===== src/rtl/ahbl_sram64_ctrl.sv =====
// ahbl_sram64_ctrl: AHB-Lite slave in front of a single-port synchronous
// 64-bit SRAM macro. All legal transfers complete with zero wait states.
// A one-entry write buffer absorbs the collision between a write data phase
// and a read address phase. Illegal size or alignment gets a two-cycle ERROR.
//
// Ports:
//   HCLK, HRESETn           clock, asynchronous active-low reset
//   HSEL..HREADY            AHB-Lite slave inputs (address/control, write data)
//   HREADYOUT, HRESP        slave ready / ERROR response
//   HRDATA                  read data (data phase)
//   SRAMRDATA               macro read data, valid the cycle after a read strobe
//   SRAMCS0, SRAMWEN        macro enable and per-byte write enable
//   SRAMADDR, SRAMWDATA     macro word address and write data
module ahbl_sram64_ctrl #(
  parameter int AW     = 32,
  parameter int ADDR_W = 10
) (
  input  logic              HCLK,
  input  logic              HRESETn,
  input  logic              HSEL,
  input  logic [AW-1:0]     HADDR,
  input  logic [1:0]        HTRANS,
  input  logic              HWRITE,
  input  logic [2:0]        HSIZE,
  input  logic [63:0]       HWDATA,
  input  logic              HREADY,
  output logic              HREADYOUT,
  output logic              HRESP,
  output logic [63:0]       HRDATA,
  input  logic [63:0]       SRAMRDATA,
  output logic [7:0]        SRAMWEN,
  output logic [63:0]       SRAMWDATA,
  output logic              SRAMCS0,
  output logic [ADDR_W-1:0] SRAMADDR
);

  localparam logic [2:0] ST_IDLE = 3'd0;
  localparam logic [2:0] ST_RD   = 3'd1;
  localparam logic [2:0] ST_WR   = 3'd2;
  localparam logic [2:0] ST_ERR1 = 3'd3;
  localparam logic [2:0] ST_ERR2 = 3'd4;

  // 2**size consecutive byte lanes starting at the addressed lane.
  function automatic logic [7:0] lane_mask(input logic [2:0] size, input logic [2:0] lane);
    logic [7:0] base;
    case (size)
      3'd0:    base = 8'h01;
      3'd1:    base = 8'h03;
      3'd2:    base = 8'h0F;
      3'd3:    base = 8'hFF;
      default: base = 8'h00;
    endcase
    return base << lane;
  endfunction

  // Size must fit the 64-bit bus and the address must be naturally aligned.
  function automatic logic is_legal(input logic [2:0] size, input logic [2:0] lane);
    logic ok;
    case (size)
      3'd0:    ok = 1'b1;
      3'd1:    ok = (lane[0] == 1'b0);
      3'd2:    ok = (lane[1:0] == 2'b00);
      3'd3:    ok = (lane == 3'b000);
      default: ok = 1'b0;
    endcase
    return ok;
  endfunction

  logic [2:0]        state_q, state_d;
  logic [ADDR_W-1:0] wr_addr_q, wr_addr_d;
  logic [7:0]        wr_mask_q, wr_mask_d;
  logic [ADDR_W-1:0] rd_addr_q, rd_addr_d;
  logic              buf_valid_q, buf_valid_d;
  logic [ADDR_W-1:0] buf_addr_q, buf_addr_d;
  logic [7:0]        buf_mask_q, buf_mask_d;
  logic [63:0]       buf_data_q, buf_data_d;

  logic              accept_s, legal_s, rd_accept_s, wr_accept_s, err_accept_s;
  logic              wr_due_s, buf_hit_s;
  logic [ADDR_W-1:0] word_addr_s;
  logic [63:0]       rd_merged_s;
  logic              unused_s;

  assign accept_s     = HSEL & HREADY & HTRANS[1];
  assign legal_s      = is_legal(HSIZE, HADDR[2:0]);
  assign rd_accept_s  = accept_s & legal_s & ~HWRITE;
  assign wr_accept_s  = accept_s & legal_s & HWRITE;
  assign err_accept_s = accept_s & ~legal_s;
  // Upper address bits are dropped, so the SRAM aliases across the slot.
  assign word_addr_s  = HADDR[ADDR_W+2:3];
  assign wr_due_s     = (state_q == ST_WR);
  assign buf_hit_s    = buf_valid_q & (buf_addr_q == rd_addr_q);
  assign unused_s     = ^{HADDR[AW-1:ADDR_W+3], HTRANS[0]};

  assign HREADYOUT = (state_q != ST_ERR1);
  assign HRESP     = (state_q == ST_ERR1) | (state_q == ST_ERR2);

  // Next state and address-phase capture of the transfer attributes.
  always_comb begin
    state_d   = ST_IDLE;
    wr_addr_d = wr_addr_q;
    wr_mask_d = wr_mask_q;
    rd_addr_d = rd_addr_q;
    if (state_q == ST_ERR1) begin
      state_d = ST_ERR2;
    end else if (rd_accept_s) begin
      state_d   = ST_RD;
      rd_addr_d = word_addr_s;
    end else if (wr_accept_s) begin
      state_d   = ST_WR;
      wr_addr_d = word_addr_s;
      wr_mask_d = lane_mask(HSIZE, HADDR[2:0]);
    end else if (err_accept_s) begin
      state_d = ST_ERR1;
    end else begin
      state_d = ST_IDLE;
    end
  end

  // Write buffer: fill when a read steals the port from a write data phase,
  // empty on the first cycle the port is otherwise free.
  always_comb begin
    buf_valid_d = buf_valid_q;
    buf_addr_d  = buf_addr_q;
    buf_mask_d  = buf_mask_q;
    buf_data_d  = buf_data_q;
    if (wr_due_s && rd_accept_s) begin
      buf_valid_d = 1'b1;
      buf_addr_d  = wr_addr_q;
      buf_mask_d  = wr_mask_q;
      buf_data_d  = HWDATA;
    end else if (buf_valid_q && !rd_accept_s && !wr_due_s) begin
      buf_valid_d = 1'b0;
    end else begin
      buf_valid_d = buf_valid_q;
    end
  end

  // SRAM port arbitration: read accept, then direct write, then drain.
  always_comb begin
    SRAMCS0   = 1'b0;
    SRAMWEN   = 8'h00;
    SRAMADDR  = {ADDR_W{1'b0}};
    SRAMWDATA = 64'd0;
    if (rd_accept_s) begin
      SRAMCS0  = 1'b1;
      SRAMADDR = word_addr_s;
    end else if (wr_due_s) begin
      SRAMCS0   = 1'b1;
      SRAMWEN   = wr_mask_q;
      SRAMADDR  = wr_addr_q;
      SRAMWDATA = HWDATA;
    end else if (buf_valid_q) begin
      SRAMCS0   = 1'b1;
      SRAMWEN   = buf_mask_q;
      SRAMADDR  = buf_addr_q;
      SRAMWDATA = buf_data_q;
    end else begin
      SRAMCS0 = 1'b0;
    end
  end

  // Read data: SRAM word with any newer buffered bytes for the same word.
  always_comb begin
    rd_merged_s = SRAMRDATA;
    for (int i = 0; i < 8; i++) begin
      if (buf_hit_s && buf_mask_q[i]) begin
        rd_merged_s[i*8 +: 8] = buf_data_q[i*8 +: 8];
      end else begin
        rd_merged_s[i*8 +: 8] = SRAMRDATA[i*8 +: 8];
      end
    end
    if (state_q == ST_RD) begin
      HRDATA = rd_merged_s;
    end else begin
      HRDATA = 64'd0;
    end
  end

  // State registers; reset discards any buffered write.
  always_ff @(posedge HCLK or negedge HRESETn) begin
    if (!HRESETn) begin
      state_q     <= ST_IDLE;
      wr_addr_q   <= {ADDR_W{1'b0}};
      wr_mask_q   <= 8'h00;
      rd_addr_q   <= {ADDR_W{1'b0}};
      buf_valid_q <= 1'b0;
      buf_addr_q  <= {ADDR_W{1'b0}};
      buf_mask_q  <= 8'h00;
      buf_data_q  <= 64'd0;
    end else begin
      state_q     <= state_d;
      wr_addr_q   <= wr_addr_d;
      wr_mask_q   <= wr_mask_d;
      rd_addr_q   <= rd_addr_d;
      buf_valid_q <= buf_valid_d;
      buf_addr_q  <= buf_addr_d;
      buf_mask_q  <= buf_mask_d;
      buf_data_q  <= buf_data_d;
    end
  end

endmodule

===== config.mk =====
export PLATFORM = asap7
export DESIGN_NAME = ahbl_sram64_ctrl
export DESIGN_NICKNAME = d
export VERILOG_FILES = /design/src/rtl/ahbl_sram64_ctrl.sv
export SDC_FILE = /design/constraint.sdc
export NUM_CORES = 1
export LEC_CHECK = 0
export BUFFER_PORTS_ARGS = -buffer_cell BUFx2_ASAP7_75t_R
export CAP_MARGIN = 20
export CELL_PAD_IN_SITES_DETAIL_PLACEMENT = 0
export CELL_PAD_IN_SITES_GLOBAL_PLACEMENT = 1
export CORE_UTILIZATION = 40
export CORNER = WC
export CTS_CLUSTER_DIAMETER = 10
export CTS_CLUSTER_SIZE = 25
export DETAILED_ROUTE_END_ITERATION = 16
export PLACE_DENSITY = 0.88
export SKIP_CTS_REPAIR_TIMING = 1
export SLEW_MARGIN = 20
export SYNTH_ARGS = -nofsm -noshare
export SYNTH_HDL_FRONTEND = slang
export SYNTH_SLANG_ARGS = --single-unit

===== constraint.sdc =====
# times in ps, capacitances in fF
create_clock -name HCLK -period 820 [get_ports HCLK]
set_clock_uncertainty 15 [all_clocks]
set_input_delay 246 -clock HCLK [delete_from_list [all_inputs] [get_ports HCLK]]
set_output_delay 246 -clock HCLK [all_outputs]
set_load 2 [all_outputs]

===== asap7_excerpts/config.mk =====
# Excerpt of asap7/config.mk
# The design's config.mk overrides what is set with ?=.
export DONT_USE_CELLS          = *x1p*_ASAP7* *xp*_ASAP7*
export DONT_USE_CELLS          += SDF* ICG*
export IO_PLACER_H             ?= M4
export IO_PLACER_V             ?= M5
export PLACE_DENSITY ?= 0.60
export MIN_ROUTING_LAYER       ?= M2
export MIN_CLK_ROUTING_LAYER   ?= M4
export MAX_ROUTING_LAYER       ?= M7

===== asap7_excerpts/tech.lef =====
# Excerpt of asap7/lef/asap7_tech_1x_201209.lef
LAYER M2
  TYPE ROUTING ;
  DIRECTION HORIZONTAL ;
  WIDTH 0.018 ;
  PITCH 0.045 0.036 ;
END M2
LAYER M3
  TYPE ROUTING ;
  DIRECTION VERTICAL ;
  PITCH 0.036 ;
  WIDTH 0.018 ;
END M3
LAYER M4
  TYPE ROUTING ;
  DIRECTION HORIZONTAL ;
  PITCH 0.048 ;
  WIDTH 0.024 ;
END M4
LAYER M5
  TYPE ROUTING ;
  DIRECTION VERTICAL ;
  PITCH 0.048 ;
  WIDTH 0.024 ;
END M5
LAYER M6
  TYPE ROUTING ;
  DIRECTION HORIZONTAL ;
  PITCH 0.064 ;
  WIDTH 0.032 ;
END M6
LAYER M7
  TYPE ROUTING ;
  DIRECTION VERTICAL ;
  PITCH 0.064 ;
  WIDTH 0.032 ;
  TYPE ROUTING ;
  DIRECTION VERTICAL ;
END M7
# Excerpt of asap7/lef/asap7sc7p5t_28_R_1x_220121a.lef
SITE asap7sc7p5t
  CLASS CORE ;
  SIZE 0.054 BY 0.270 ;
END asap7sc7p5t

===== asap7_excerpts/setRC.tcl =====
# Excerpt of asap7/setRC.tcl
# Resistance in kohm and capacitance in fF, per um of wire. Final timing uses extracted values instead.
set_layer_rc -layer M2 -resistance 4.62311E-02 -capacitance 1.84542E-01
set_layer_rc -layer M3 -resistance 3.63251E-02 -capacitance 1.53955E-01
set_layer_rc -layer M4 -resistance 2.03083E-02 -capacitance 1.89434E-01
set_layer_rc -layer M5 -resistance 1.93005E-02 -capacitance 1.71593E-01
set_layer_rc -layer M6 -resistance 1.18619E-02 -capacitance 1.76146E-01
set_layer_rc -layer M7 -resistance 1.25311E-02 -capacitance 1.47030E-01
set_wire_rc -signal -resistance 3.23151E-02 -capacitance 1.73323E-01
set_wire_rc -clock -resistance 5.13971E-02 -capacitance 1.44549E-01

===== asap7_excerpts/cells.lib =====
/* Excerpt of the cell library that the flow read, with its values unchanged. Cells: for some kinds
   of gate, the type with the most instances after synthesis (run 1). Some cells of the worst setup
   path after synthesis (run 1) are included. Delay tables are given for some arcs of that path.
   Where several tables fit an arc's edges, the slowest sets its delay; tables that set no delay on
   this path are left out. All files have the units and conditions of the first. Everything else is
   left out. */
/* asap7/lib/NLDM/asap7sc7p5t_AO_RVT_SS_nldm_211120.lib.gz */
library (asap7sc7p5t_AO_RVT_SS_nldm_211120) {
  delay_model : table_lookup;
  capacitive_load_unit (1,ff);
  leakage_power_unit : "1pW";
  time_unit : "1ps";
  voltage_unit : "1V";
  input_threshold_pct_fall : 50;
  input_threshold_pct_rise : 50;
  nom_temperature : 100;
  nom_voltage : 0.63;
  output_threshold_pct_fall : 50;
  output_threshold_pct_rise : 50;
  slew_lower_threshold_pct_fall : 10;
  slew_lower_threshold_pct_rise : 10;
  slew_upper_threshold_pct_fall : 90;
  slew_upper_threshold_pct_rise : 90;
  operating_conditions (PVT_0P63V_100C) {
    process : 1;
    temperature : 100;
    voltage : 0.63;
  }
  lu_table_template (delay_template_7x7_x1) {
    variable_1 : input_net_transition;
    variable_2 : total_output_net_capacitance;
  }
  cell (AOI211x1_ASAP7_75t_R) {
    area : 0.17496;
    pin (Y) {
      direction : output;
      function : "(!A1 * !B * !C) + (!A2 * !B * !C)";
      timing () {
        related_pin : "B";
        timing_sense : negative_unate;
        timing_type : combinational;
        when : "(!A1 * A2 * !C)";
        cell_rise (delay_template_7x7_x1) {
          index_1 ("5, 10, 20, 40, 80, 160, 320");
          index_2 ("0.72, 1.44, 2.88, 5.76, 11.52, 23.04, 46.08");
          values ( \
            "19.316, 26.2156, 39.914, 67.2047, 121.711, 230.675, 448.6", \
            "20.5107, 27.4455, 41.1606, 68.4948, 123.004, 231.976, 449.908", \
            "22.7881, 29.7859, 43.5676, 70.8626, 125.471, 234.394, 452.334", \
            "26.772, 34.2965, 48.1468, 75.5967, 130.016, 239.151, 456.936", \
            "31.9448, 41.0821, 56.8921, 84.7029, 139.31, 248.584, 466.319", \
            "38.5189, 50.0013, 69.4632, 101.938, 158.621, 267.547, 484.82", \
            "45.9894, 60.5177, 85.6927, 126.368, 192.575, 306.19, 522.68" \
          );
        }
      }
    }
    pin (A1) {
      direction : input;
      capacitance : 0.760731;
    }
    pin (A2) {
      direction : input;
      capacitance : 0.842862;
    }
    pin (B) {
      direction : input;
      capacitance : 0.820116;
    }
    pin (C) {
      direction : input;
      capacitance : 0.904409;
    }
  }
}
/* asap7/lib/NLDM/asap7sc7p5t_INVBUF_RVT_SS_nldm_220122.lib.gz */
library (asap7sc7p5t_INVBUF_RVT_SS_nldm_211120) {
  lu_table_template (delay_template_7x7_x1) {
    variable_1 : input_net_transition;
    variable_2 : total_output_net_capacitance;
  }
  cell (BUFx2_ASAP7_75t_R) {
    area : 0.0729;
    pin (Y) {
      direction : output;
      function : "A";
      timing () {
        related_pin : "A";
        timing_sense : positive_unate;
        timing_type : combinational;
        cell_fall (delay_template_7x7_x1) {
          index_1 ("5, 10, 20, 40, 80, 160, 320");
          index_2 ("1.44, 2.88, 5.76, 11.52, 23.04, 46.08, 92.16");
          values ( \
            "27.6902, 32.3373, 40.2369, 54.6986, 82.7959, 138.678, 250.223", \
            "29.3422, 33.9744, 41.8852, 56.3616, 84.4575, 140.361, 251.908", \
            "32.9584, 37.607, 45.5072, 60.0092, 88.1342, 144.035, 255.588", \
            "39.9892, 44.6455, 52.5143, 66.8659, 94.9252, 150.788, 262.339", \
            "51.0861, 56.051, 64.2226, 78.8034, 106.827, 162.144, 273.686", \
            "65.5947, 71.0918, 79.6918, 94.6481, 122.853, 178.479, 288.892", \
            "84.2326, 90.3932, 99.7744, 115.247, 143.56, 199.475, 310.949" \
          );
        }
      }
    }
    pin (A) {
      direction : input;
      capacitance : 0.5065;
    }
  }
}
/* asap7/lib/NLDM/asap7sc7p5t_SEQ_RVT_SS_nldm_220123.lib */
library (asap7sc7p5t_SEQ_RVT_SS_nldm_220123) {
  cell (DFFASRHQNx1_ASAP7_75t_R) {
    area : 0.37908;
    leakage_power () {
      value : 4004.39;
    }
    pin (QN) {
      direction : output;
      function : "IQN";
    }
    pin (CLK) {
      direction : input;
      capacitance : 0.433982;
    }
    pin (D) {
      direction : input;
      capacitance : 0.527811;
    }
    pin (RESETN) {
      direction : input;
      capacitance : 0.704025;
    }
    pin (SETN) {
      direction : input;
      capacitance : 1.02641;
    }
    ff (IQN,IQNN) {
      clear : "!SETN";
      clocked_on : "CLK";
      next_state : "!D";
      preset : "!RESETN";
    }
  }
}
/* asap7/lib/NLDM/asap7sc7p5t_SIMPLE_RVT_SS_nldm_211120.lib.gz */
library (asap7sc7p5t_SIMPLE_RVT_SS_nldm_211120) {
  lu_table_template (delay_template_7x7_x1) {
    variable_1 : input_net_transition;
    variable_2 : total_output_net_capacitance;
  }
  cell (AND2x2_ASAP7_75t_R) {
    area : 0.08748;
    pin (Y) {
      direction : output;
      function : "(A * B)";
      timing () {
        related_pin : "A";
        timing_sense : positive_unate;
        timing_type : combinational;
        cell_rise (delay_template_7x7_x1) {
          index_1 ("5, 10, 20, 40, 80, 160, 320");
          index_2 ("1.44, 2.88, 5.76, 11.52, 23.04, 46.08, 92.16");
          values ( \
            "28.3316, 34.0124, 44.018, 62.8871, 99.9702, 173.82, 321.398", \
            "29.7593, 35.4373, 45.4499, 64.3206, 101.411, 175.287, 322.839", \
            "32.3821, 38.0424, 48.0519, 66.9258, 104.02, 177.899, 325.455", \
            "37.2507, 42.8406, 52.8431, 71.8235, 108.918, 182.801, 330.359", \
            "44.7784, 50.621, 60.8046, 79.8156, 116.901, 190.783, 338.347", \
            "55.4536, 61.563, 71.9783, 91.0546, 128.687, 202.33, 349.725", \
            "69.5772, 76.2501, 87.1494, 106.332, 143.554, 217.55, 365.145" \
          );
        }
      }
    }
    pin (A) {
      direction : input;
      capacitance : 0.447496;
    }
    pin (B) {
      direction : input;
      capacitance : 0.490388;
    }
  }
  cell (NAND2x1_ASAP7_75t_R) {
    area : 0.08748;
    leakage_power () {
      value : 1019.9;
    }
    pin (Y) {
      direction : output;
      function : "(!A) + (!B)";
    }
    pin (A) {
      direction : input;
      capacitance : 0.924899;
    }
    pin (B) {
      direction : input;
      capacitance : 0.924444;
    }
  }
  cell (NOR2x1_ASAP7_75t_R) {
    area : 0.08748;
    leakage_power () {
      value : 1352.53;
    }
    pin (Y) {
      direction : output;
      function : "(!A * !B)";
    }
    pin (A) {
      direction : input;
      capacitance : 0.940205;
    }
    pin (B) {
      direction : input;
      capacitance : 0.955654;
    }
  }
  cell (OR3x1_ASAP7_75t_R) {
    area : 0.08748;
    leakage_power () {
      value : 1201.74;
    }
    pin (Y) {
      direction : output;
      function : "(A) + (B) + (C)";
    }
    pin (A) {
      direction : input;
      capacitance : 0.549179;
    }
    pin (B) {
      direction : input;
      capacitance : 0.510903;
    }
    pin (C) {
      direction : input;
      capacitance : 0.511424;
    }
  }
}

Cells and area after synthesis (run 1), for the excerpt's cell types --
Instances and area:
- NAND2x1 | number 142, area of all instances 12.422 um^2
- DFFASRHQNx1 | number 114, area of all instances 43.215 um^2
- NOR2x1 | number 91, area of all instances 7.961 um^2
- OR3x1 | number 91, area of all instances 7.961 um^2
- BUFx2 | number 75, area of all instances 5.468 um^2
- AND2x2 | number 20, area of all instances 1.750 um^2
- AOI211x1 | number 2, area of all instances 0.350 um^2
- types not in the excerpt (20) | number 431, area of all instances 44.323 um^2
- all cells | number 966, area of all instances 123.449 um^2

Slew, load and delay along the worst setup path after synthesis (run 1) --
Ideal clock, no wire load.
Start of the path: kind input -> output, arrival at the input port 246.0 ps
Arc by arc:
- BUFx2 | pins A->Y, edges fall->fall, input transition 0.0 ps, load capacitance 5.05 fF, cell delay 36.6 ps, arrival at the output 282.6 ps
- OA21x2 | pins A2->Y, edges fall->fall, input transition 32.1 ps, load capacitance 1.64 fF, cell delay 44.7 ps, arrival at the output 327.4 ps
- AOI211x1 | pins B->Y, edges fall->rise, input transition 19.0 ps, load capacitance 2.43 fF, cell delay 39.0 ps, arrival at the output 366.4 ps
- AND2x2 | pins A->Y, edges rise->rise, input transition 66.1 ps, load capacitance 0.51 fF, cell delay 38.4 ps, arrival at the output 404.8 ps
- BUFx2 | pins A->Y, edges rise->rise, input transition 13.6 ps, load capacitance 5.59 fF, cell delay 41.9 ps, arrival at the output 446.8 ps
- BUFx2 | pins A->Y, edges rise->rise, input transition 45.1 ps, load capacitance 10.66 fF, cell delay 68.9 ps, arrival at the output 515.6 ps
- AOI21x1 | pins B->Y, edges rise->fall, input transition 80.8 ps, load capacitance 2.00 fF, cell delay 35.8 ps, arrival at the output 551.4 ps
End of the path: arrival 551.4 ps, required time 559.0 ps, setup slack 7.6 ps

==> run metrics, run 1 <==
Clock Sinks 114; GRT Max-Usage Layer M2; compound-gate portion of the synthesized area 24.9%; Fillers 1640; failing checks setup timing; CTS buffer count 17; DR vias 10867; CTS tree done; Yosys top cell by area DFFASRHQNx1; DRC viols 0; # Max-Cap Violations 0; full die area 383 um^2; vias per cell 7.28; grt M4 use 2.92%; hold violation total from the final report 0; global route overflow 0; final WL between 3 and 4 mm; fin nets 1522; Starting Density 40.8%; crit share post-route 109%; adder-cell share of the synthesized area less than 1%; Worst Path Arrival 629 ps; most common cell after layout, fill and taps aside BUFx2; Yosys cell types 27; unrepaired setup endpoints after global routing true; Crit. End Element primary output; Synth top area share 35.0%; cells after synthesis between 900 and 1000; Hold Path Class flop to flop; Crit. Startpoint buf_addr_q[5]$_DFFE_PN0P_; global router's overall resource usage 10.4%; share of cells above drive strength 1 34.6%; first-pass GRT wire length 5.12 mm; Worst VDD drop 1.14 mV; CP Max Fanout 14; slew of the pin with the lowest slew margin ~250 ps; Die Height 19.6 um; synthesized cell area 123 um^2; io pins 319; M2 Use GR 25.3%; synth warn 1; Max Transition Viols Final 0; Sequential Area 43.2 um^2; Pwr per Cell Area around 2200 mW/mm^2; # setup viols final 64; P_leak approximately 2.3 uW; f_max around 1100 MHz; Synth Register Bits about 110; Worst R2R Start state_q[2]$_DFF_PN0_; top post-synthesis cells by area DFFASRHQNx1, NAND2x1, AOI21x1, NOR2x1, OR3x1; post-route ant nets 0; H-tree Lvls 4; vias in the first global route 9561; pre-CTS WS -7.08 ps; Port Buffers 298; Clk pin slew, worst setup/hold paths 23 ps; xor-xnor portion of the synthesized cell area 1.04%; Core Util, Final between 50% and 60%; Rel. slew slack 23.1%; Setup CP Type flop to primary output; Rows between 60 and 70; minimum clock period 890 ps; Seq/Total Area, Yosys between 30% and 40%; Mean Syn Cell Area 0.128 um^2; Clock Latency Late Sink 124 ps; post-DR wirelength/cell 2.29 um; post-synthesis simple-gate area fraction 31.4%; Worst EP required 559 ps; clock buffer depth 2; Core Region just over 300 um^2; Post-synth top flop DFFASRHQNx1; status finished with violations; synthesis-to-finish area growth 30.0%; Ant. Diodes 0; CP Launch Type flop; main combinational cell family by area after synthesis simple AND/OR/NAND/NOR gates; Post-synth ARST share between 90% and 100%; largest net degree at the start of global routing 82; Root Driver BUFx4; Final WS setup -70.0 ps; post-detail-place hpwl 2.45 mm; GP Congestion 0.557; area of the multi-input gates 71.4 um^2; M3 usage 19.2%; HP Start wr_mask_q[4]$_DFFE_PN0P_; Die W 19.6 um; Initial DRC Count 327; most frequent cells in the layout BUFx2, NAND2x1, DFFASRHQNx1, TIEHIx1, OR3x1; iteration count of the initial detailed-routing pass 4
[routing by layer]
layer / up-vias / wire, um
M7: - / 0
M4: 185 / 336
M5: 2 / 192
M3: 780 / 1600
M2: 5908 / 1300
M6: 0 / 0
M1: 3992 / -
[final cells by class]
class / instances / share of cell area (%)
Multi-Input combinational cell: 727 / 44.5
Clock buffer: 18 / 2.21
Inverter: 26 / 0.718
Tie cell: 114 / 3.11
Sequential cell: 114 / 26.9
Timing Repair Buffer: 352 / 19.0
Clock inverter: 13 / 1.16
Tap cell: 128 / 2.33
[per-stage QoR]
step / cell area [um^2] / instances / hold WS [ps] / power (uW) / TNS [ps]
detailed placement: 150 / 1445 / 73.6 / 220 / -18.2
finish: 160 / 1492 / 73.3 / 361 / -4094
global placement: 150 / 1445 / 72.6 / 219 / -8.18
global route: 160 / 1492 / 76.9 / 371 / -5120
floorplan: 128 / 1079 / 68.0 / 194 / 0
CTS: 155 / 1476 / 74.0 / 359 / -6990
[kinds of logic (layout without fill, tap and decap cells)]
group / after synthesis / in the layout
buf+inv: 125 / 409
compound gates: 287 / 287
xor+xnor: 8 / 8
flops: 114 / 114
other cells: 1 / 114
simple gates: 430 / 431
fa+ha+maj: 1 / 1
[Yosys cell counts, types with 17 or more instances]
cell         number
INVx1            25
AOI21x1          88
OA211x2          17
NAND2x1         142
OR3x1            91
AO21x1           87
BUFx3            20
DFFASRHQNx1     114
OA21x2           27
NOR2x1           91
OR4x1            65
AND2x2           20
OAI21x1          64
BUFx2            75
[state kept, by name, indices dropped and copies added, names as in the netlist]
signal,count
wr_mask_q,8
buf_valid_q,1
wr_addr_q,10
buf_mask_q,8
buf_addr_q,10
rd_addr_q,10
buf_data_q,64
state_q,3
[path summary, 6_finish.rpt]
check / slack, ps / to / cells after the start
min reg2reg: 73 / wr_mask_q[4]$_DFFE_PN0P_ / 1
min: 73 / wr_mask_q[4]$_DFFE_PN0P_ / 1
max reg2reg: 262 / buf_data_q[38]$_DFFE_PN0P_ / 5
max: -70 / HRDATA[63] / 8
min in group asynchronous: 133 / buf_data_q[30]$_DFFE_PN0P_ / 1
max in group asynchronous: 479 / state_q[1]$_DFF_PN0_ / 2
[report_power, final]
part	switching (uW)	internal, uW	leakage [uW]
sequential	13.6	131	0.326
clock	62.3	77.6	0.0934
combinational	35.6	38.1	1.88
total	112	247	2.30
[worst max-delay path, stage by stage (launching register included)]
cell and delay, ps:
DFFASRHQNx1 105, XOR2x2 52, OR4x1 64, OR4x2 84
BUFx12f 39, BUFx12f 35, OR4x1 68, OAI21x1 17
BUFx3 36
Note: power is estimated with default switching activity, not from simulation.
==> run 2: changes to the inputs <==
--- a/config.mk
+++ b/config.mk
@@ -15,6 +15,7 @@
 export CTS_CLUSTER_SIZE = 25
 export DETAILED_ROUTE_END_ITERATION = 16
 export PLACE_DENSITY = 0.88
+export SETUP_SLACK_MARGIN = 50.0
 export SKIP_CTS_REPAIR_TIMING = 1
 export SLEW_MARGIN = 20
 export SYNTH_ARGS = -nofsm -noshare
==> run metrics, run 2 (same netlist as run 1, synthesis figures left out) <==
status finished with violations (unchanged); failing checks setup timing (unchanged); Starting Density 40.8% (unchanged); Rows 64 (unchanged); hold violation total from the final report 0 (unchanged); Design Power 381 uW (was 361 uW); share of cells above drive strength 1 37.0% (was 34.6%); # setup viols final 64 (unchanged); Rel. slew slack 23.5% (was 23.1%); global router's overall resource usage 10.4% (about the same); first-pass GRT wire length 5.15 mm (was 5.12 mm); Fillers 1632 (was 1640); full die area 383 um^2 (unchanged); Worst EP required 559 ps (about the same); DRC viols 0 (unchanged); most common cell after layout, fill and taps aside BUFx2 (unchanged); iteration count of the initial detailed-routing pass 4 (unchanged); Core Region 302 um^2 (unchanged); crit share post-route 109% (about the same); P_leak 2.65 uW (was 2.30 uW); CP Max Fanout 7 (was 14); Hold Path Class flop to flop (unchanged); vias per cell 7.28 (about the same); largest net degree at the start of global routing 82 (unchanged); fin nets 1553 (was 1522); Port Buffers 298 (unchanged); io pins 319 (unchanged); final WL 3.56 mm (was 3.42 mm); f_max 1120 MHz (about the same); register with the most flip-flops buf_data_q (unchanged); synthesis-to-finish area growth 36.2% (was 30.0%); # Max-Cap Violations 0 (unchanged); unrepaired setup endpoints after global routing true (unchanged); Pwr per Cell Area 2270 mW/mm^2 (was 2250 mW/mm^2); CTS tree done (unchanged); Crit. End Element primary output (unchanged); GP Congestion 0.565 (was 0.557); Max Transition Viols Final 0 (unchanged); CTS buffer count 17 (unchanged); Setup CP Type flop to primary output (unchanged); Clock Latency Late Sink 122 ps (was 124 ps); vias in the first global route 9763 (was 9561); global route overflow 0 (unchanged); Initial DRC Count 380 (was 327); Clock Sinks 114 (unchanged); Worst Path Arrival 631 ps (was 629 ps); post-detail-place hpwl 2.45 mm (about the same); Worst VDD drop 1.04 mV (was 1.14 mV); most frequent cells in the layout BUFx2, BUFx3, NAND2x1 (was BUFx2, NAND2x1, DFFASRHQNx1, TIEHIx1, OR3x1); post-DR wirelength/cell 2.34 um (was 2.29 um); slew of the pin with the lowest slew margin 245 ps (was 246 ps); Clk pin slew, worst setup/hold paths 22 ps (was 23 ps); number of flip-flops in the largest register 64 (unchanged); Die Height 19.6 um (unchanged); Core Util, Final 55.6% (was 53.1%); post-route ant nets 0 (unchanged); clock buffer depth 2 (unchanged); minimum clock period 892 ps (was 890 ps); H-tree Lvls 4 (unchanged); Root Driver BUFx4 (unchanged); worst reg2reg setup slack 299 ps (was 262 ps); Final WS setup -71.6 ps (was -70.0 ps); DR vias 11092 (was 10867); Ant. Diodes 0 (unchanged); CP Launch Type flop (unchanged); Die W 19.6 um (unchanged)
[run 2: cell count changes in the layout (fill, tap and decap cells not counted), moves of 5 or more]
cell	change
BUFx2	-72
NAND2x1	-5
NAND2x2	+5
BUFx10	+7
BUFx3	+76
BUFx6f	+15
BUFx12f	+7
[run 2: worst max-delay path, cell delays in order, from the launching register on]
cell and delay [ps]:
DFFASRHQNx1 107, XOR2x2 49, OR4x1 63, OR4x1 69
BUFx10 48, BUFx12f 33, OR3x1 48, OA211x2 59
BUFx6f 30
[run 2: report_power, final]
group	switching, uW	internal, uW	leakage [uW]
clock network	62.1	92.7	0.108
registers	13.8	131	0.326
logic	36.9	41.6	2.21
total	113	266	2.65
[run 2: stage by stage]
stage          TNS [ps]  hold WS, ps  area [um^2]  cells  setup WS, ps
2_1_floorplan         0         68.0          130   1079          50.3
5_1_grt           -4527         78.2          168   1524         -87.4
4_1_cts           -4951         73.4          156   1479          -109
3_3_place_gp      -1.27         72.9          150   1447         -1.13
6_report          -3535         75.6          168   1524         -71.6
3_5_place_dp      -68.4         73.6          150   1447         -4.60
[run 2: worst paths after layout]
kind                                           start                    endpoint  cells past startpoint
setup / recovery           buf_addr_q[5]$_DFFE_PN0P_                   HRDATA[0]                      8
hold / removal              wr_mask_q[4]$_DFFE_PN0P_    wr_mask_q[4]$_DFFE_PN0P_                      1
setup reg to reg                state_q[1]$_DFF_PN0_  buf_data_q[21]$_DFFE_PN0P_                      7
hold reg to reg             wr_mask_q[4]$_DFFE_PN0P_    wr_mask_q[4]$_DFFE_PN0P_                      1
max in group asynchronous                    HRESETn   buf_data_q[0]$_DFFE_PN0P_                      2
min in group asynchronous                    HRESETn  buf_data_q[17]$_DFFE_PN0P_                      1
[run 2: layer usage]
layer / up-vias / track usage, % / wire, um
M7: - / 0 / 0
M6: 0 / 0 / 0
M5: 2 / 4.43 / 218
M4: 198 / 2.92 / 380
M3: 792 / 19.0 / 1640
M2: 6045 / 25.2 / 1320
M1: 4055 / - / -
[run 2: layout make-up]
cell class | instances | area [um^2] | share of cell area, %
clock buffer | 22 | 4.36 | 2.59
sequential | 114 | 43.2 | 25.7
tap | 128 | 3.73 | 2.22
clock inverter | 10 | 1.28 | 0.763
tie | 114 | 4.99 | 2.97
inverter | 26 | 1.18 | 0.703
timing repair buffer | 383 | 37.2 | 22.1
multi-input combinational | 727 | 72.2 | 42.9
==> run 3: changes to the inputs <==
--- a/config.mk
+++ b/config.mk
@@ -6,7 +6,6 @@
 export NUM_CORES = 1
 export LEC_CHECK = 0
 export BUFFER_PORTS_ARGS = -buffer_cell BUFx2_ASAP7_75t_R
-export CAP_MARGIN = 20
 export CELL_PAD_IN_SITES_DETAIL_PLACEMENT = 0
 export CELL_PAD_IN_SITES_GLOBAL_PLACEMENT = 1
 export CORE_UTILIZATION = 40
@@ -14,6 +13,7 @@
 export CTS_CLUSTER_DIAMETER = 10
 export CTS_CLUSTER_SIZE = 25
 export DETAILED_ROUTE_END_ITERATION = 16
+export GPL_TIMING_DRIVEN = 0
 export PLACE_DENSITY = 0.88
 export SETUP_SLACK_MARGIN = 50.0
 export SKIP_CTS_REPAIR_TIMING = 1
==> constraint.sdc (replaced) <==
# times in ps, capacitances in fF
create_clock -name HCLK -period 820 [get_ports HCLK]
set_clock_uncertainty 15 [all_clocks]
set_input_delay 123 -clock HCLK [delete_from_list [all_inputs] [get_ports HCLK]]
set_output_delay 123 -clock HCLK [all_outputs]
set_load 2 [all_outputs]
==> run metrics, run 3 (same netlist as run 1, synthesis figures left out) <==
post-DR wirelength/cell 2.42 um (was 2.34 um); register with the most flip-flops buf_data_q (unchanged); hold violation total from the final report 0 (unchanged); f_max 1280 MHz (was 1120 MHz); status finished, final reports clean (was finished with violations); clock buffer depth 2 (unchanged); Initial DRC Count 226 (was 380); GP Congestion 0.566 (was 0.565); H-tree Lvls 4 (unchanged); number of flip-flops in the largest register 64 (unchanged); full die area 383 um^2 (unchanged); RR Endpoint buf_valid_q$_DFFE_PN0P_ (was buf_data_q[21]$_DFFE_PN0P_); worst reg2reg setup slack 349 ps (was 299 ps); slew of the pin with the lowest slew margin 137 ps (was 245 ps); Die Height 19.6 um (unchanged); global router's overall resource usage 11.6% (was 10.4%); Rel. slew slack 57.2% (was 23.5%); crit share post-route 94.9% (was 109%); Worst Hold End wr_addr_q[3]$_DFFE_PN0P_ (was wr_mask_q[4]$_DFFE_PN0P_); Ant. Diodes 0 (unchanged); most used cell, CP OR4x1 (unchanged); post-detail-place hpwl 2.87 mm (was 2.45 mm); share of total power in sequential cells 39.3% (was 38.2%); M4 WL 428 um (was 380 um); fin nets 1583 (was 1553); Crit. End Element primary output (unchanged); Clock Sinks 114 (unchanged); clock network fraction of design power 39.3% (was 40.7%); most frequent cells in the layout BUFx2, NAND2x1, DFFASRHQNx1, TIEHIx1, OR3x1 (was BUFx2, BUFx3, NAND2x1); CP Launch Type flop (unchanged); Slowest cell on crit path DFFASRHQNx1 (unchanged); Port Buffers 294 (was 298); Worst Path Arrival 640 ps (was 631 ps); DR vias 11155 (was 11092); switching share of power 31.9% (was 29.6%); Gate power share 21.5% (was 21.2%); total negative slack 0 ps (was -3535 ps); wl on M2 1.37 mm (was 1.32 mm); CTS tree done (unchanged); synthesis-to-finish area growth 32.1% (was 36.2%); final WL 3.76 mm (was 3.56 mm); Fillers 1676 (was 1632); Hold Path Class input port to flop (was flop to flop); HP Start HADDR[6] (was wr_mask_q[4]$_DFFE_PN0P_); CP Max Fanout 10 (was 7); Root Driver BUFx4 (unchanged); # Max-Cap Violations 0 (unchanged); vias in the first global route 10092 (was 9763); Die W 19.6 um (unchanged); vias per cell 7.18 (was 7.28); global route overflow 0 (unchanged); CTS buffer count 17 (unchanged); share of cells above drive strength 1 37.4% (was 37.0%); Max Transition Viols Final 0 (unchanged); Worst R2R Start state_q[1]$_DFF_PN0_ (unchanged); largest net degree at the start of global routing 43 (was 82); Clock Latency Late Sink 124 ps (was 122 ps); WHS Path Cells 2 (was 1); M3 routed WL 1.77 mm (was 1.64 mm); Starting Density 40.8% (unchanged); Pwr per Cell Area 2240 mW/mm^2 (was 2270 mW/mm^2); P_leak 2.31 uW (was 2.65 uW); Worst EP required 682 ps (was 559 ps); # setup viols final 0 (was 64); first-pass GRT wire length 5.61 mm (was 5.15 mm); iteration count of the initial detailed-routing pass 4 (unchanged); Core Region 302 um^2 (unchanged); crit path cell chain XOR2x2 -> OR4x1 -> OR4x1 -> BUFx6f -> BUFx12f -> BUFx12f -> OR4x1 -> OAI21x1 -> BUFx3 (was XOR2x2 -> OR4x1 -> OR4x1 -> BUFx10 -> BUFx12f -> OR3x1 -> OA211x2 -> BUFx6f); most common cell after layout, fill and taps aside BUFx2 (unchanged); switching pwr 117 uW (was 113 uW); io pins 319 (unchanged); Core Util, Final 53.9% (was 55.6%); minimum clock period 778 ps (was 892 ps); worst r2r path cells 6 (was 7); Final Hold Slack 14.0 ps (was 75.6 ps); DRC viols 0 (unchanged); Worst VDD drop 1.03 mV (was 1.04 mV); Setup CP Type flop to primary output (unchanged); post-route ant nets 0 (unchanged); Rows 64 (unchanged); Internal Dissipation 247 uW (was 266 uW); Clk pin slew, worst setup/hold paths 26 ps (was 22 ps); peak per-stage delay on the critical path 108 ps (was 107 ps); unrepaired setup endpoints after global routing true (unchanged)
-- run 3: changes by cell type in the layout (fill, tap and decap cells not counted), moves of 3 or more --
cell,delta
BUFx6f,-22
NOR2x2,-4
BUFx10,-7
INVx3,+4
NOR2x1,+4
BUFx12f,-18
BUFx3,-70
NAND2x1,+5
BUFx2,+146
NAND2x2,-6
BUFx5,-3
-- run 3: layout make-up --
class	instances	area [um^2]	share of cell area [%]
multi-input cells	726	71.2	43.7
flip-flops and latches	114	43.2	26.5
repair buffers	315	24.9	15.3
plain buffers	99	8.30	5.09
tie cells	114	4.99	3.06
well taps	128	3.73	2.29
clock buffers	17	3.37	2.07
clock inverters	15	2.19	1.34
inverters	26	1.15	0.706
-- run 3: worst max path at each step --
stage / depth (start not counted) / startpoint / to / slack, ps
finish: 9 / buf_addr_q[6]$_DFFE_PN0P_ / HRDATA[61] / 42
global route: 9 / buf_addr_q[3]$_DFFE_PN0P_ / HRDATA[61] / 20
CTS: 9 / buf_addr_q[5]$_DFFE_PN0P_ / HRDATA[46] / 29
detailed placement: 9 / HSIZE[1] / SRAMWEN[4] / 143
global placement: 9 / HSIZE[1] / SRAMWEN[4] / 144
floorplan: 8 / buf_addr_q[5]$_DFFE_PN0P_ / HRDATA[43] / 239
-- run 3: metrics by stage --
| stage | instance area, um^2 | setup WS, ps | total power (uW) | std cells |
|---|---|---|---|---|
| 2_1_floorplan | 128 | 239 | 194 | 1079 |
| 3_3_place_gp | 154 | 144 | 222 | 1501 |
| 3_5_place_dp | 155 | 143 | 223 | 1504 |
| 4_1_cts | 160 | 28.6 | 366 | 1536 |
| 5_1_grt | 163 | 19.9 | 377 | 1554 |
| 6_report | 163 | 41.6 | 366 | 1554 |
-- run 3: power by group through the flow --
stage | registers (uW) | clock network [uW] | logic, uW
finish | 144 | 144 | 78.5
global route | 145 | 150 | 82.5
CTS | 144 | 145 | 77.3
detailed placement | 146 | 0 | 77.0
global placement | 147 | 0 | 74.9
floorplan | 144 | 0 | 50.2
-- run 3: critical path: cells and delay by family (launching register included) --
family | cells | cell delay [ps]
buffers and inverters | 4 | 136
xor gates and xnor gates | 1 | 49
and+or+nand+nor | 3 | 197
AOI/OAI and AO/OA | 1 | 16
DFF | 1 | 108
-- run 3: metal layers --
metal  global-route usage, %  share of wire, %
M6                         0                 0
M2                      26.7                36
M3                      22.3                47
M5                      3.89               5.2
M7                         0                 0
M4                      3.94                11
